$ cat config.mk
export PLATFORM = ihp-sg13g2
export DESIGN_NAME = pulse_sched
export DESIGN_NICKNAME = d
export VERILOG_FILES = /design/src/rtl/pulse_sched.sv
export SDC_FILE = /design/constraint.sdc
export NUM_CORES = 1
export LEC_CHECK = 0
export BUFFER_PORTS_ARGS = -buffer_cell sg13g2_buf_2
export CORE_MARGIN = 18
export CORE_UTILIZATION = 40
export CTS_CLUSTER_DIAMETER = 200
export DETAILED_ROUTE_END_ITERATION = 10
export GPL_TIMING_DRIVEN = 0
export PLACE_DENSITY = 0.67
export SYNTH_ARGS = -nofsm -noshare
export SYNTH_HDL_FRONTEND = slang
export SYNTH_SLANG_ARGS = --single-unit
$ cat constraint.sdc
create_clock -name clk -period 1.2 [get_ports clk]
set_clock_uncertainty 0.1 [all_clocks]
set_input_delay 0.18 -clock clk [delete_from_list [all_inputs] [get_ports clk]]
set_output_delay 0.18 -clock clk [all_outputs]
set_load 0.05 [all_outputs]
$ cat src/rtl/pulse_sched.sv
`default_nettype none
// ============================================================================
// Module   : pulse_sched
// Purpose  : Round-robin scheduler sharing one stretched pulse output among
//            NREQ single-cycle event sources. Events are latched as pending,
//            one source is granted at a time, and a pulse of programmable
//            length is driven, tagged with the winning source ID. A minimum
//            low gap of GAP cycles separates consecutive pulses.
// Ports    : clk     - clock
//            reset   - synchronous active-high reset
//            req     - per-source event strobes
//            len     - pulse length in cycles, sampled at grant (0 acts as 1)
//            o       - stretched pulse
//            o_id    - source of the current/last pulse
//            busy    - scheduler not idle
//            pend    - registered pending flags
//            merged  - event absorbed into an already-pending flag (1 cycle)
// Revision : 1.0 - initial release
// ============================================================================
module pulse_sched #(
    parameter int NREQ = 4,
    parameter int IDW  = 2,
    parameter int LW   = 4,
    parameter int GAP  = 1
) (
    input  logic            clk,
    input  logic            reset,
    input  logic [NREQ-1:0] req,
    input  logic [LW-1:0]   len,
    output logic            o,
    output logic [IDW-1:0]  o_id,
    output logic            busy,
    output logic [NREQ-1:0] pend,
    output logic [NREQ-1:0] merged
);

    typedef enum logic [1:0] {
        S_IDLE  = 2'd0,
        S_PULSE = 2'd1,
        S_GAP   = 2'd2
    } state_t;

    localparam logic [3:0]     GAP_LOAD = (GAP > 0) ? 4'(GAP - 1) : 4'd0;
    localparam logic [IDW-1:0] RR_RST   = IDW'(NREQ - 1);
    localparam logic [LW-1:0]  CNT_ONE  = LW'(1);

    state_t          state_q, state_d;
    logic [LW-1:0]   cnt_q, cnt_d;
    logic [3:0]      gcnt_q, gcnt_d;
    logic [IDW-1:0]  rr_q, rr_d;
    logic [IDW-1:0]  id_q, id_d;
    logic [NREQ-1:0] pend_q, pend_d;
    logic [NREQ-1:0] merged_q, merged_d;
    logic            o_q, o_d;
    logic            busy_q, busy_d;

    logic [IDW-1:0]  win_hi, win_lo, win;
    logic            found_hi;
    logic            grant;
    logic [NREQ-1:0] gnt_vec;

    // Round-robin winner: the lowest pending index above rr wins; if none
    // exists, wrap around to the lowest pending index overall. Scanning
    // downward leaves the lowest matching index as the final assignment.
    always_comb begin
        win_hi   = '0;
        win_lo   = '0;
        found_hi = 1'b0;
        for (int j = NREQ - 1; j >= 0; j--) begin
            if (pend_q[j]) begin
                win_lo = IDW'(j);
            end
            if (pend_q[j] && (j > int'(rr_q))) begin
                win_hi   = IDW'(j);
                found_hi = 1'b1;
            end
        end
        win = found_hi ? win_hi : win_lo;
    end

    // Next-state and output logic
    always_comb begin
        state_d = state_q;
        cnt_d   = cnt_q;
        gcnt_d  = gcnt_q;
        rr_d    = rr_q;
        id_d    = id_q;
        grant   = 1'b0;

        case (state_q)
            S_IDLE: begin
                if (|pend_q) begin
                    grant   = 1'b1;
                    state_d = S_PULSE;
                end
            end
            S_PULSE: begin
                if (cnt_q != '0) begin
                    cnt_d = cnt_q - CNT_ONE;
                end else if (GAP > 0) begin
                    state_d = S_GAP;
                    gcnt_d  = GAP_LOAD;
                end else if (|pend_q) begin
                    // Back-to-back: re-arbitrate on the last high cycle.
                    grant = 1'b1;
                end else begin
                    state_d = S_IDLE;
                end
            end
            S_GAP: begin
                if (gcnt_q != 4'd0) begin
                    gcnt_d = gcnt_q - 4'd1;
                end else begin
                    state_d = S_IDLE;
                end
            end
            default: begin
                state_d = S_IDLE;
            end
        endcase

        if (grant) begin
            id_d  = win;
            rr_d  = win;
            cnt_d = (len == '0) ? '0 : len - CNT_ONE;
        end

        gnt_vec = grant ? (NREQ'(1) << win) : '0;

        // A new event on the granted source re-arms its flag; an event on a
        // source that is already pending and not granted is merged.
        pend_d   = (pend_q & ~gnt_vec) | req;
        merged_d = req & pend_q & ~gnt_vec;

        o_d    = (state_d == S_PULSE);
        busy_d = (state_d != S_IDLE);
    end

    always_ff @(posedge clk) begin
        if (reset) begin
            state_q  <= S_IDLE;
            cnt_q    <= '0;
            gcnt_q   <= 4'd0;
            rr_q     <= RR_RST;
            id_q     <= '0;
            pend_q   <= '0;
            merged_q <= '0;
            o_q      <= 1'b0;
            busy_q   <= 1'b0;
        end else begin
            state_q  <= state_d;
            cnt_q    <= cnt_d;
            gcnt_q   <= gcnt_d;
            rr_q     <= rr_d;
            id_q     <= id_d;
            pend_q   <= pend_d;
            merged_q <= merged_d;
            o_q      <= o_d;
            busy_q   <= busy_d;
        end
    end

    assign o      = o_q;
    assign o_id   = id_q;
    assign busy   = busy_q;
    assign pend   = pend_q;
    assign merged = merged_q;

endmodule
`default_nettype wire

==> run_results.csv, run 1 <==
group,metric,value,unit
status,outcome,"finished, final reports clean",
hold_path,holdPathEnd,"merged[1]$_SDFF_PP0_",
placed_design,dpl.hpwl,3450,um
grt,grt_max_degree,9,
routing,vias,1171,
timing,timing.hold.ws,71.3,ps
floorplan,die_area,12400,um^2
critical_path,worstPathCellList,"buf_4 > or4_1 > buf_4 > nand2_2 > buf_8 > buf_8 > nand3b_1 > a21oi_1",
synth,ys_top_cells_by_count,"26 x a21oi_1, 23 x dfrbpq_1, 16 x nor2_1, 10 x nand2b_1, 10 x nor3_1",
timing,fin_ws,58.2,ps
routing,routedWlPerCell,21.7,um
grt,grt-ovfl-total,0,
critical_path,cp-end-kind,"flop",
pwr,p_sw_share,26.9,%
layout,fill_cells,324,
synth,synth.top_cell.area_share,49.8,%
clocking,clk_pin_slew,50,ps
synth,synthTopCellsByArea,"dfrbpq_1 50%, a21oi_1 10%, nor2_1 5.1%, nand2b_1 4.0%, nor3_1 4.0%",
pwr,vdd_drop_max,5350,uV
floorplan,die_y,111,um
critical_path,crit_path_max_incr_delay,190,ps
placed_design,gp_congestion,0.486,
synth,synth_ff_type,"dfrbpq_1",
hold_path,min_from,"req[1]",
routing,finalWirelength,4360,um
floorplan,core,5380,um^2
critical_path,cp_max_fo,8,
synth,yosys_warnings,1,
timing,relSlewSlack,90.2,%
clocking,clkLatencyLatePin,190,ps
pwr,p_comb_share,27.1,%
timing,fmax,0.876,GHz
pwr,seq_power_share,57.9,%
floorplan,start_util,42.0,%
critical_path,r2r_slack,60,ps
critical_path,ff2ff_path_depth,8,
critical_path,path_delay_family,"buffers and inverters",
floorplan,well_tap_count,0,
floorplan,row_count,19,
synth,avgSynthCellArea,15.7,um^2
layout,syn2layout_area_growth,24.2,%
routing,route.detailed.drc,0,
grt,grt_pass1_vias,1232,
routing,vias_per_cell,5.83,
pwr,p_total,2130,uW
synth,yosysSeqAreaShare,49.8,%
timing,setup_violations,0,
clocking,cts.sinks,23,
floorplan,ios,22,
synth,synth_area,2260,um^2
placed_design,place_ws,-181,ps
hold_path,hp-class,"in2reg",
timing,final.setup.tns,0,ps
layout,multi_input_area,1070,um^2
timing,rsz0062_at_grt,"no",
pwr,p_switching,573,uW
pwr,leakagePower,0.171,uW
placed_design,port_buffers,21,
timing,post-route-period-util,95.1,%
pwr,internal_power,1550,uW
critical_path,worst-setup-path-type,"reg2reg",
synth,synth.most_common_cell,"a21oi_1",
synth,synth_largest_area_cell,"dfrbpq_1",
routing,firstDrtPassIters,4,
synth,synth_seq_cells,23,
critical_path,arrival,1100,ps
grt,grt_pass1_wl,7440,um
timing,hold_viol,0,
routing,antenna_left,0,
grt,track_usage,5.41,%
clocking,cts-hold-fix-buffers,0,
timing,tightest_slew,245,ps
critical_path,critical_path_buf_inv_count,4,
layout,antennaDiodeCount,0,
floorplan,die_x,111,um
grt,antenna_found_initial,0,
critical_path,required,1160,ps
pwr,p_clk_share,15.0,%
clocking,root_buffer,"buf_4",
layout,drive_above_1_share,19.4,%
critical_path,r2r_end,"cnt_q[3]$_SDFFE_PP0P_",
clocking,cts_tree,"built",
timing,final.min_clock_period,1140,ps
clocking,htreeDepth,2,
layout,nets,212,
job,drv_cap,0,
layout,regArea,1130,um^2
critical_path,startpoint_type,"flop",
hold_path,hold_path_depth,3,
clocking,clockBufferDepth,2,
synth,netlist_instances,144,
routing,drt-initial-drc-count,60,
timing,drv_slew,0,
critical_path,r2r_start,"pend[1]$_SDFF_PP0_",
pwr,power.density,758,nW/um^2
clocking,numCtsBuffers,5,
critical_path,slowest_stage,"dfrbpq_2",
synth,yosysUniqueCellTypes,26,
timing,drv_fanout,0,
==> power by group through the flow <==
stage / combinational, uW / sequential [uW] / clock, uW
floorplan: 300 / 1310 / 0
CTS: 553 / 1230 / 335
finish: 575 / 1230 / 319
detailed placement: 525 / 1240 / 0
global placement: 498 / 1240 / 0
global route: 636 / 1240 / 365
==> state kept, by name, indices dropped and copies added, names as in the netlist <==
register and flops:
gcnt_q 4, o 1, pend 4, cnt_q 4
o_id 2, rr_q 2, state_q 1, busy 1
merged 4
==> cell type report <==
type                    instances  share of cell area [%]
flip-flops and latches         23                    40.4
plain buffers                   4                    1.87
clock buffers                   5                    2.59
inverters                       4                   0.776
clock inverters                 1                   0.194
repair buffers                 29                    9.95
tie cells                      23                    5.95
multi-input cells             112                    38.3
==> cell usage in the layout, fill, tap and decap left out, types with 2 or more instances in the layout <==
cell	count
nor4_1	6
dfrbpq_1	19
o21ai_1	8
and2_1	3
dfrbpq_2	4
nand2b_1	10
buf_8	2
a221oi_1	2
a21oi_1	26
nor3_1	9
a22oi_1	2
buf_2	21
or3_1	2
buf_1	7
nor2b_1	4
nand3_1	8
nand3b_1	4
tiehi	23
inv_1	5
buf_4	8
nor2_1	15
nand2_1	4
==> through the flow <==
| step | instances | area (um^2) | utilization (%) |
|---|---|---|---|
| 2_1_floorplan | 166 | 2420 | - |
| 3_3_place_gp | 187 | 2610 | 48.5 |
| 3_5_place_dp | 191 | 2640 | 49.1 |
| 4_1_cts | 198 | 2750 | 51.2 |
| 5_1_grt | 201 | 2810 | 52.2 |
| 6_report | 201 | 2810 | 52.2 |
==> worst register-to-register path: cells and delay by family, from the launching register on <==
family	cells	stage delay, ps
buffers and inverters	4	330
and+or+nand+nor	3	300
DFF	1	190
AOI/OAI and AO/OA	1	90
==> cells by family (layout without fill, tap and decap cells) <==
group           count (synthesis)  after routing  share of synthesized area (%)
buf+inv                         8             43                           3.29
simple gates                   72             72                           29.3
other cells                     1             23                          0.321
mux                             1              1                          0.803
compound gates                 39             39                           16.4
flops                          23             23                           49.8
==> repair_timing <==
action / in CTS / in global routing
setup buffers: 1 / 3
pin swaps: 0 / 1
hold endpoints to repair: 0 / 0
resized for setup: 6 / 6
endpoints found under the setup margin: 11 / 8
==> metal layers <==
layer | wire [um] | up-vias | GRT usage [%]
Metal1 | - | 628 | -
Metal2 | 2460 | 515 | 15.0
Metal3 | 1810 | 28 | 7.66
Metal4 | 97 | 0 | 0
Metal5 | 0 | - | 0
==> worst max path at each step <==
| stage | from | depth (start not counted) | end | slack [ps] |
|---|---|---|---|---|
| after floorplan | pend[3]$_SDFF_PP0_ | 5 | pend[2]$_SDFF_PP0_ | 3 |
| after global placement | pend[0]$_SDFF_PP0_ | 4 | pend[0]$_SDFF_PP0_ | -10 |
| after detailed placement | pend[1]$_SDFF_PP0_ | 8 | rr_q[0]$_SDFFE_PP1P_ | -180 |
| after CTS | pend[1]$_SDFF_PP0_ | 8 | cnt_q[3]$_SDFFE_PP0P_ | 0.6 |
| after global routing | pend[1]$_SDFF_PP0_ | 8 | cnt_q[3]$_SDFFE_PP0P_ | 3 |
| final | pend[1]$_SDFF_PP0_ | 8 | cnt_q[3]$_SDFFE_PP0P_ | 60 |
Power figures use the tool's default switching activity.
==> run 2, diff against run 1 <==
BUFFER_PORTS_ARGS = default   (was -buffer_cell sg13g2_buf_2)
DONT_BUFFER_PORTS = 1   (was default)
GPL_ROUTABILITY_DRIVEN = 0   (was default)
PLACE_DENSITY = 0.62   (was 0.67)
==> run_results.csv, run 2 (same netlist as run 1, synthesis figures left out) <==
group,metric,value,unit
layout,syn2layout_area_growth,21.6,%
critical_path,startpoint_type,"flop",
pwr,p_switching,577,uW
floorplan,row_count,19,
critical_path,cp_max_fo,8,
timing,fmax,0.844,GHz
routing,firstDrtPassIters,4,
routing,vias,1173,
grt,grt_max_degree,9,
timing,drv_slew,0,
timing,final.min_clock_period,1180,ps
clocking,htreeDepth,2,
critical_path,worstPathCellList,"or4_1 > nand2_2 > buf_8 > buf_16 > nand3b_1 > a21oi_1",
critical_path,crit_path_max_incr_delay,280,ps
critical_path,ff2ff_path_depth,6,
layout,antennaDiodeCount,0,
pwr,power.density,779,nW/um^2
hold_path,hold_path_depth,2,
grt,track_usage,5.02,%
clocking,clk_pin_slew,40,ps
floorplan,die_area,12400,um^2
grt,antenna_found_initial,0,
timing,timing.hold.ws,3.87,ps
routing,vias_per_cell,6.27,
pwr,seq_power_share,62.0,%
routing,finalWirelength,4410,um
pwr,p_clk_share,14.7,%
layout,fill_cells,322,
routing,drt-initial-drc-count,71,
layout,drive_above_1_share,12.3,%
status,outcome,"finished, final reports clean",
clocking,clkLatencyLatePin,190,ps
floorplan,start_util,42.0,%
floorplan,ios,22,
timing,hold_viol,0,
layout,final_cell_area,2750,um^2
layout,nets,198,
critical_path,cp-end-kind,"flop",
placed_design,place_area,2440,um^2
pwr,vdd_drop_max,5600,uV
timing,tightest_slew,239,ps
floorplan,well_tap_count,0,
grt,grt_pass1_wl,6820,um
grt,grt_pass1_vias,1112,
clocking,root_buffer,"buf_4",
layout,layout_common_cells,"26 x a21oi_1, 23 x tiehi, 18 x dfrbpq_1",
pwr,leakagePower,0.175,uW
pwr,p_total,2140,uW
placed_design,dpl.hpwl,3200,um
timing,rsz0062_at_grt,"yes",
grt,grt-ovfl-total,0,
hold_path,hp-class,"in2reg",
pwr,internal_power,1570,uW
timing,setup_violations,0,
clocking,numCtsBuffers,5,
pwr,p_comb_share,23.3,%
routing,antenna_left,0,
floorplan,die_y,111,um
routing,route.detailed.drc,0,
critical_path,slowest_stage,"dfrbpq_2",
placed_design,port_buffers,0,
floorplan,core,5380,um^2
layout,final_common_cell,"a21oi_1",
clocking,clockBufferDepth,2,
floorplan,die_x,111,um
routing,routedWlPerCell,23.6,um
timing,drv_fanout,0,
timing,post-route-period-util,98.7,%
timing,relSlewSlack,90.5,%
pwr,p_sw_share,26.9,%
critical_path,arrival,1150,ps
critical_path,required,1160,ps
clocking,cts_tree,"built",
critical_path,worst-setup-path-type,"reg2reg",
job,drv_cap,0,
clocking,cts.sinks,23,
-- run 2: cell type report --
| cell class | instances | area (um^2) | share of cell area [%] |
|---|---|---|---|
| clock buffers | 5 | 72.6 | 2.64 |
| inverters | 4 | 21.8 | 0.792 |
| repair buffers | 16 | 210 | 7.66 |
| multi-input cells | 112 | 1100 | 39.9 |
| plain buffers | 3 | 38.1 | 1.39 |
| tie cells | 23 | 167 | 6.07 |
| flip-flops and latches | 23 | 1140 | 41.3 |
| clock inverters | 1 | 5.44 | 0.198 |
-- run 2: what timing repair did --
| item | 4_1_cts | 5_1_grt |
|---|---|---|
| setup buffers | 6 | 2 |
| hold buffers | 5 | 0 |
| gates cloned | 0 | 0 |
| endpoints found under the setup margin | 18 | 15 |
| resized for setup | 15 | 3 |
| hold endpoints to repair | 5 | 0 |
| pin swaps | 2 | 3 |
-- run 2: worst max-delay path, delay by kind of cell, from the launching register on --
family	cells	cell delay, ps
and+or+nand+nor	3	440
AOI/OAI and AO/OA	1	80
buffers and inverters	2	160
DFF	1	280
-- run 2: layer usage --
| metal | up-vias | routed length [um] | global-route usage [%] |
|---|---|---|---|
| Metal5 | - | 0 | 0 |
| Metal4 | 0 | 150 | 0 |
| Metal3 | 36 | 1970 | 7.86 |
| Metal2 | 539 | 2300 | 12.8 |
| Metal1 | 598 | - | - |
-- run 2: metrics by stage --
step                setup slack, ps  instances  TNS [ps]  utilization, %
floorplan                      3.47        166         0               -
global placement               -182        166     -2040            45.0
detailed placement             -323        169     -3020            45.4
CTS                           -16.9        186     -20.1            50.9
global route                  -54.0        187      -313            51.1
finish                         15.7        187         0            51.1
-- run 2: path summary, 6_finish.rpt --
| kind | to | slack [ps] | start |
|---|---|---|---|
| max | cnt_q[3]$_SDFFE_PP0P_ | 20 | pend[3]$_SDFF_PP0_ |
| min | cnt_q[3]$_SDFFE_PP0P_ | 4 | len[3] |
| max reg2reg | cnt_q[3]$_SDFFE_PP0P_ | 20 | pend[3]$_SDFF_PP0_ |
| min reg2reg | gcnt_q[3]$_SDFFE_PP0P_ | 200 | gcnt_q[3]$_SDFFE_PP0P_ |
-- run 2: power by group through the flow --
stage | Combinational [uW] | Clock [uW] | Sequential (uW)
floorplan | 300 | 0 | 1310
global placement | 362 | 0 | 1330
detailed placement | 379 | 0 | 1330
CTS | 481 | 326 | 1330
global route | 544 | 360 | 1340
finish | 499 | 315 | 1330
==> run 3, diff against run 2 <==
REMOVE_ABC_BUFFERS = 1   (was default)
==> run_results.csv, run 3 (same netlist as run 1, synthesis figures left out) <==
group,metric,value,unit
hold_path,hp-class,"in2reg",
routing,drt-initial-drc-count,80,
floorplan,die_area,12400,um^2
critical_path,crit_path_max_incr_delay,300,ps
status,violations,"hold timing",
timing,fmax,0.871,GHz
floorplan,well_tap_count,0,
routing,vias,1085,
clocking,htreeDepth,2,
critical_path,arrival,1120,ps
critical_path,slowest_stage,"dfrbpq_2",
timing,post-route-period-util,95.6,%
layout,drive_above_1_share,11.3,%
layout,final_common_cell,"a21oi_1",
routing,firstDrtPassIters,4,
placed_design,place_ws,-239,ps
pwr,vdd_drop_max,7290,uV
timing,fin_ws,52.4,ps
routing,metal3WireLength,1930,um
critical_path,cp-end-kind,"flop",
timing,rsz0062_at_grt,"yes",
clocking,numCtsBuffers,5,
grt,grt-ovfl-total,0,
routing,routedWlPerCell,23.1,um
routing,route.detailed.drc,0,
routing,wl_metal2,2130,um
floorplan,die_x,111,um
timing,relSlewSlack,89.5,%
pwr,leakagePower,0.181,uW
timing,hold_viol,10,
grt,grt_pass1_wl,6960,um
layout,layout_common_cells,"26 x a21oi_1, 23 x tiehi, 18 x dfrbpq_1",
clocking,cts_tree,"built",
status,outcome,"complete, but fails checks",
timing,final.min_clock_period,1150,ps
layout,nets,188,
timing,drv_slew,0,
routing,vias_per_cell,6.13,
routing,antenna_left,0,
grt,grt_max_degree,15,
clocking,clk_pin_slew,40,ps
timing,final.setup.tns,0,ps
clocking,clkLatencyLatePin,190,ps
clocking,cts.sinks,23,
grt,antenna_found_initial,0,
floorplan,row_count,19,
layout,antennaDiodeCount,0,
pwr,power.density,782,nW/um^2
floorplan,ios,22,
placed_design,dpl.hpwl,3100,um
routing,wl_metal4,32,um
critical_path,worstPathCellList,"or4_1 > buf_2 > and2_2 > nand3_1 > a21oi_1",
routing,highest-signal-layer,"Metal4",
timing,timing.hold.ws,-62.9,ps
grt,track_usage,5.14,%
critical_path,cp_max_fo,8,
layout,instances_no_fill,177,
placed_design,place_inst,165,
critical_path,startpoint_type,"flop",
placed_design,port_buffers,0,
critical_path,required,1170,ps
grt,grt_pass1_vias,1169,
routing,finalWirelength,4100,um
critical_path,worst-setup-path-type,"reg2reg",
floorplan,die_y,111,um
layout,fin_util,48.4,%
timing,setup_violations,0,
clocking,clockBufferDepth,2,
floorplan,core,5380,um^2
floorplan,start_util,42.0,%
clocking,cts-hold-fix-buffers,4,
clocking,root_buffer,"buf_4",
timing,drv_fanout,0,
layout,fill_cells,325,
layout,syn2layout_area_growth,15.1,%
timing,tightest_slew,263,ps
job,drv_cap,0,
## run 3: cell count changes in the layout (fill, tap and decap cells not counted), sizes merged
| cell | change |
|---|---|
| buf | -9 |
| dlygate4sd3 | -1 |
## run 3: cell type report
class	instances	area, um^2	area share, %
clock buffer	5	72.6	2.79
inverter	4	21.8	0.837
sequential	23	1140	43.7
clock inverter	1	5.44	0.209
timing repair buffer	9	112	4.32
multi-input combinational	112	1090	41.8
tie	23	167	6.42
## run 3: timing repair
action / CTS / global route
hold endpoints to repair: 14 / 11
cloned: 0 / 0
gates resized for setup: 8 / 7
pin swaps: 1 / 1
setup buffers: 2 / 0
endpoints found under the setup margin: 17 / 11
## run 3: critical path, delay by kind of cell (launching register included)
| kind | cells | cell delay, ps |
|---|---|---|
| simple gates | 3 | 420 |
| flops | 1 | 300 |
| buf+inv | 1 | 110 |
| compound gates | 1 | 90 |
## run 3: routing by layer
metal	global-route usage (%)	vias to the layer above
Metal4	0	0
Metal5	0	-
Metal3	8.59	14
Metal1	-	578
Metal2	12.4	493
## run 3: through the flow
step	total power, uW	cell area, um^2
floorplan	1580	2370
global placement	1660	2370
detailed placement	1680	2390
CTS	2030	2570
global route	2150	2600
finish	2030	2600
## run 3: final timing paths
path | to | cells past startpoint | from | slack [ps]
min reg2reg | gcnt_q[3]$_SDFFE_PP0P_ | 2 | gcnt_q[3]$_SDFFE_PP0P_ | 200
min | o$_SDFF_PP0_ | 1 | reset | -60
max | o_id[1]$_SDFFE_PP0P_ | 5 | pend[3]$_SDFF_PP0_ | 50
max reg2reg | o_id[1]$_SDFFE_PP0P_ | 5 | pend[3]$_SDFF_PP0_ | 50
## run 3: report_power, final
group	total, uW	internal [uW]	switching [uW]
Sequential	1330	1170	159
Clock	316	156	160
Combinational	389	167	222
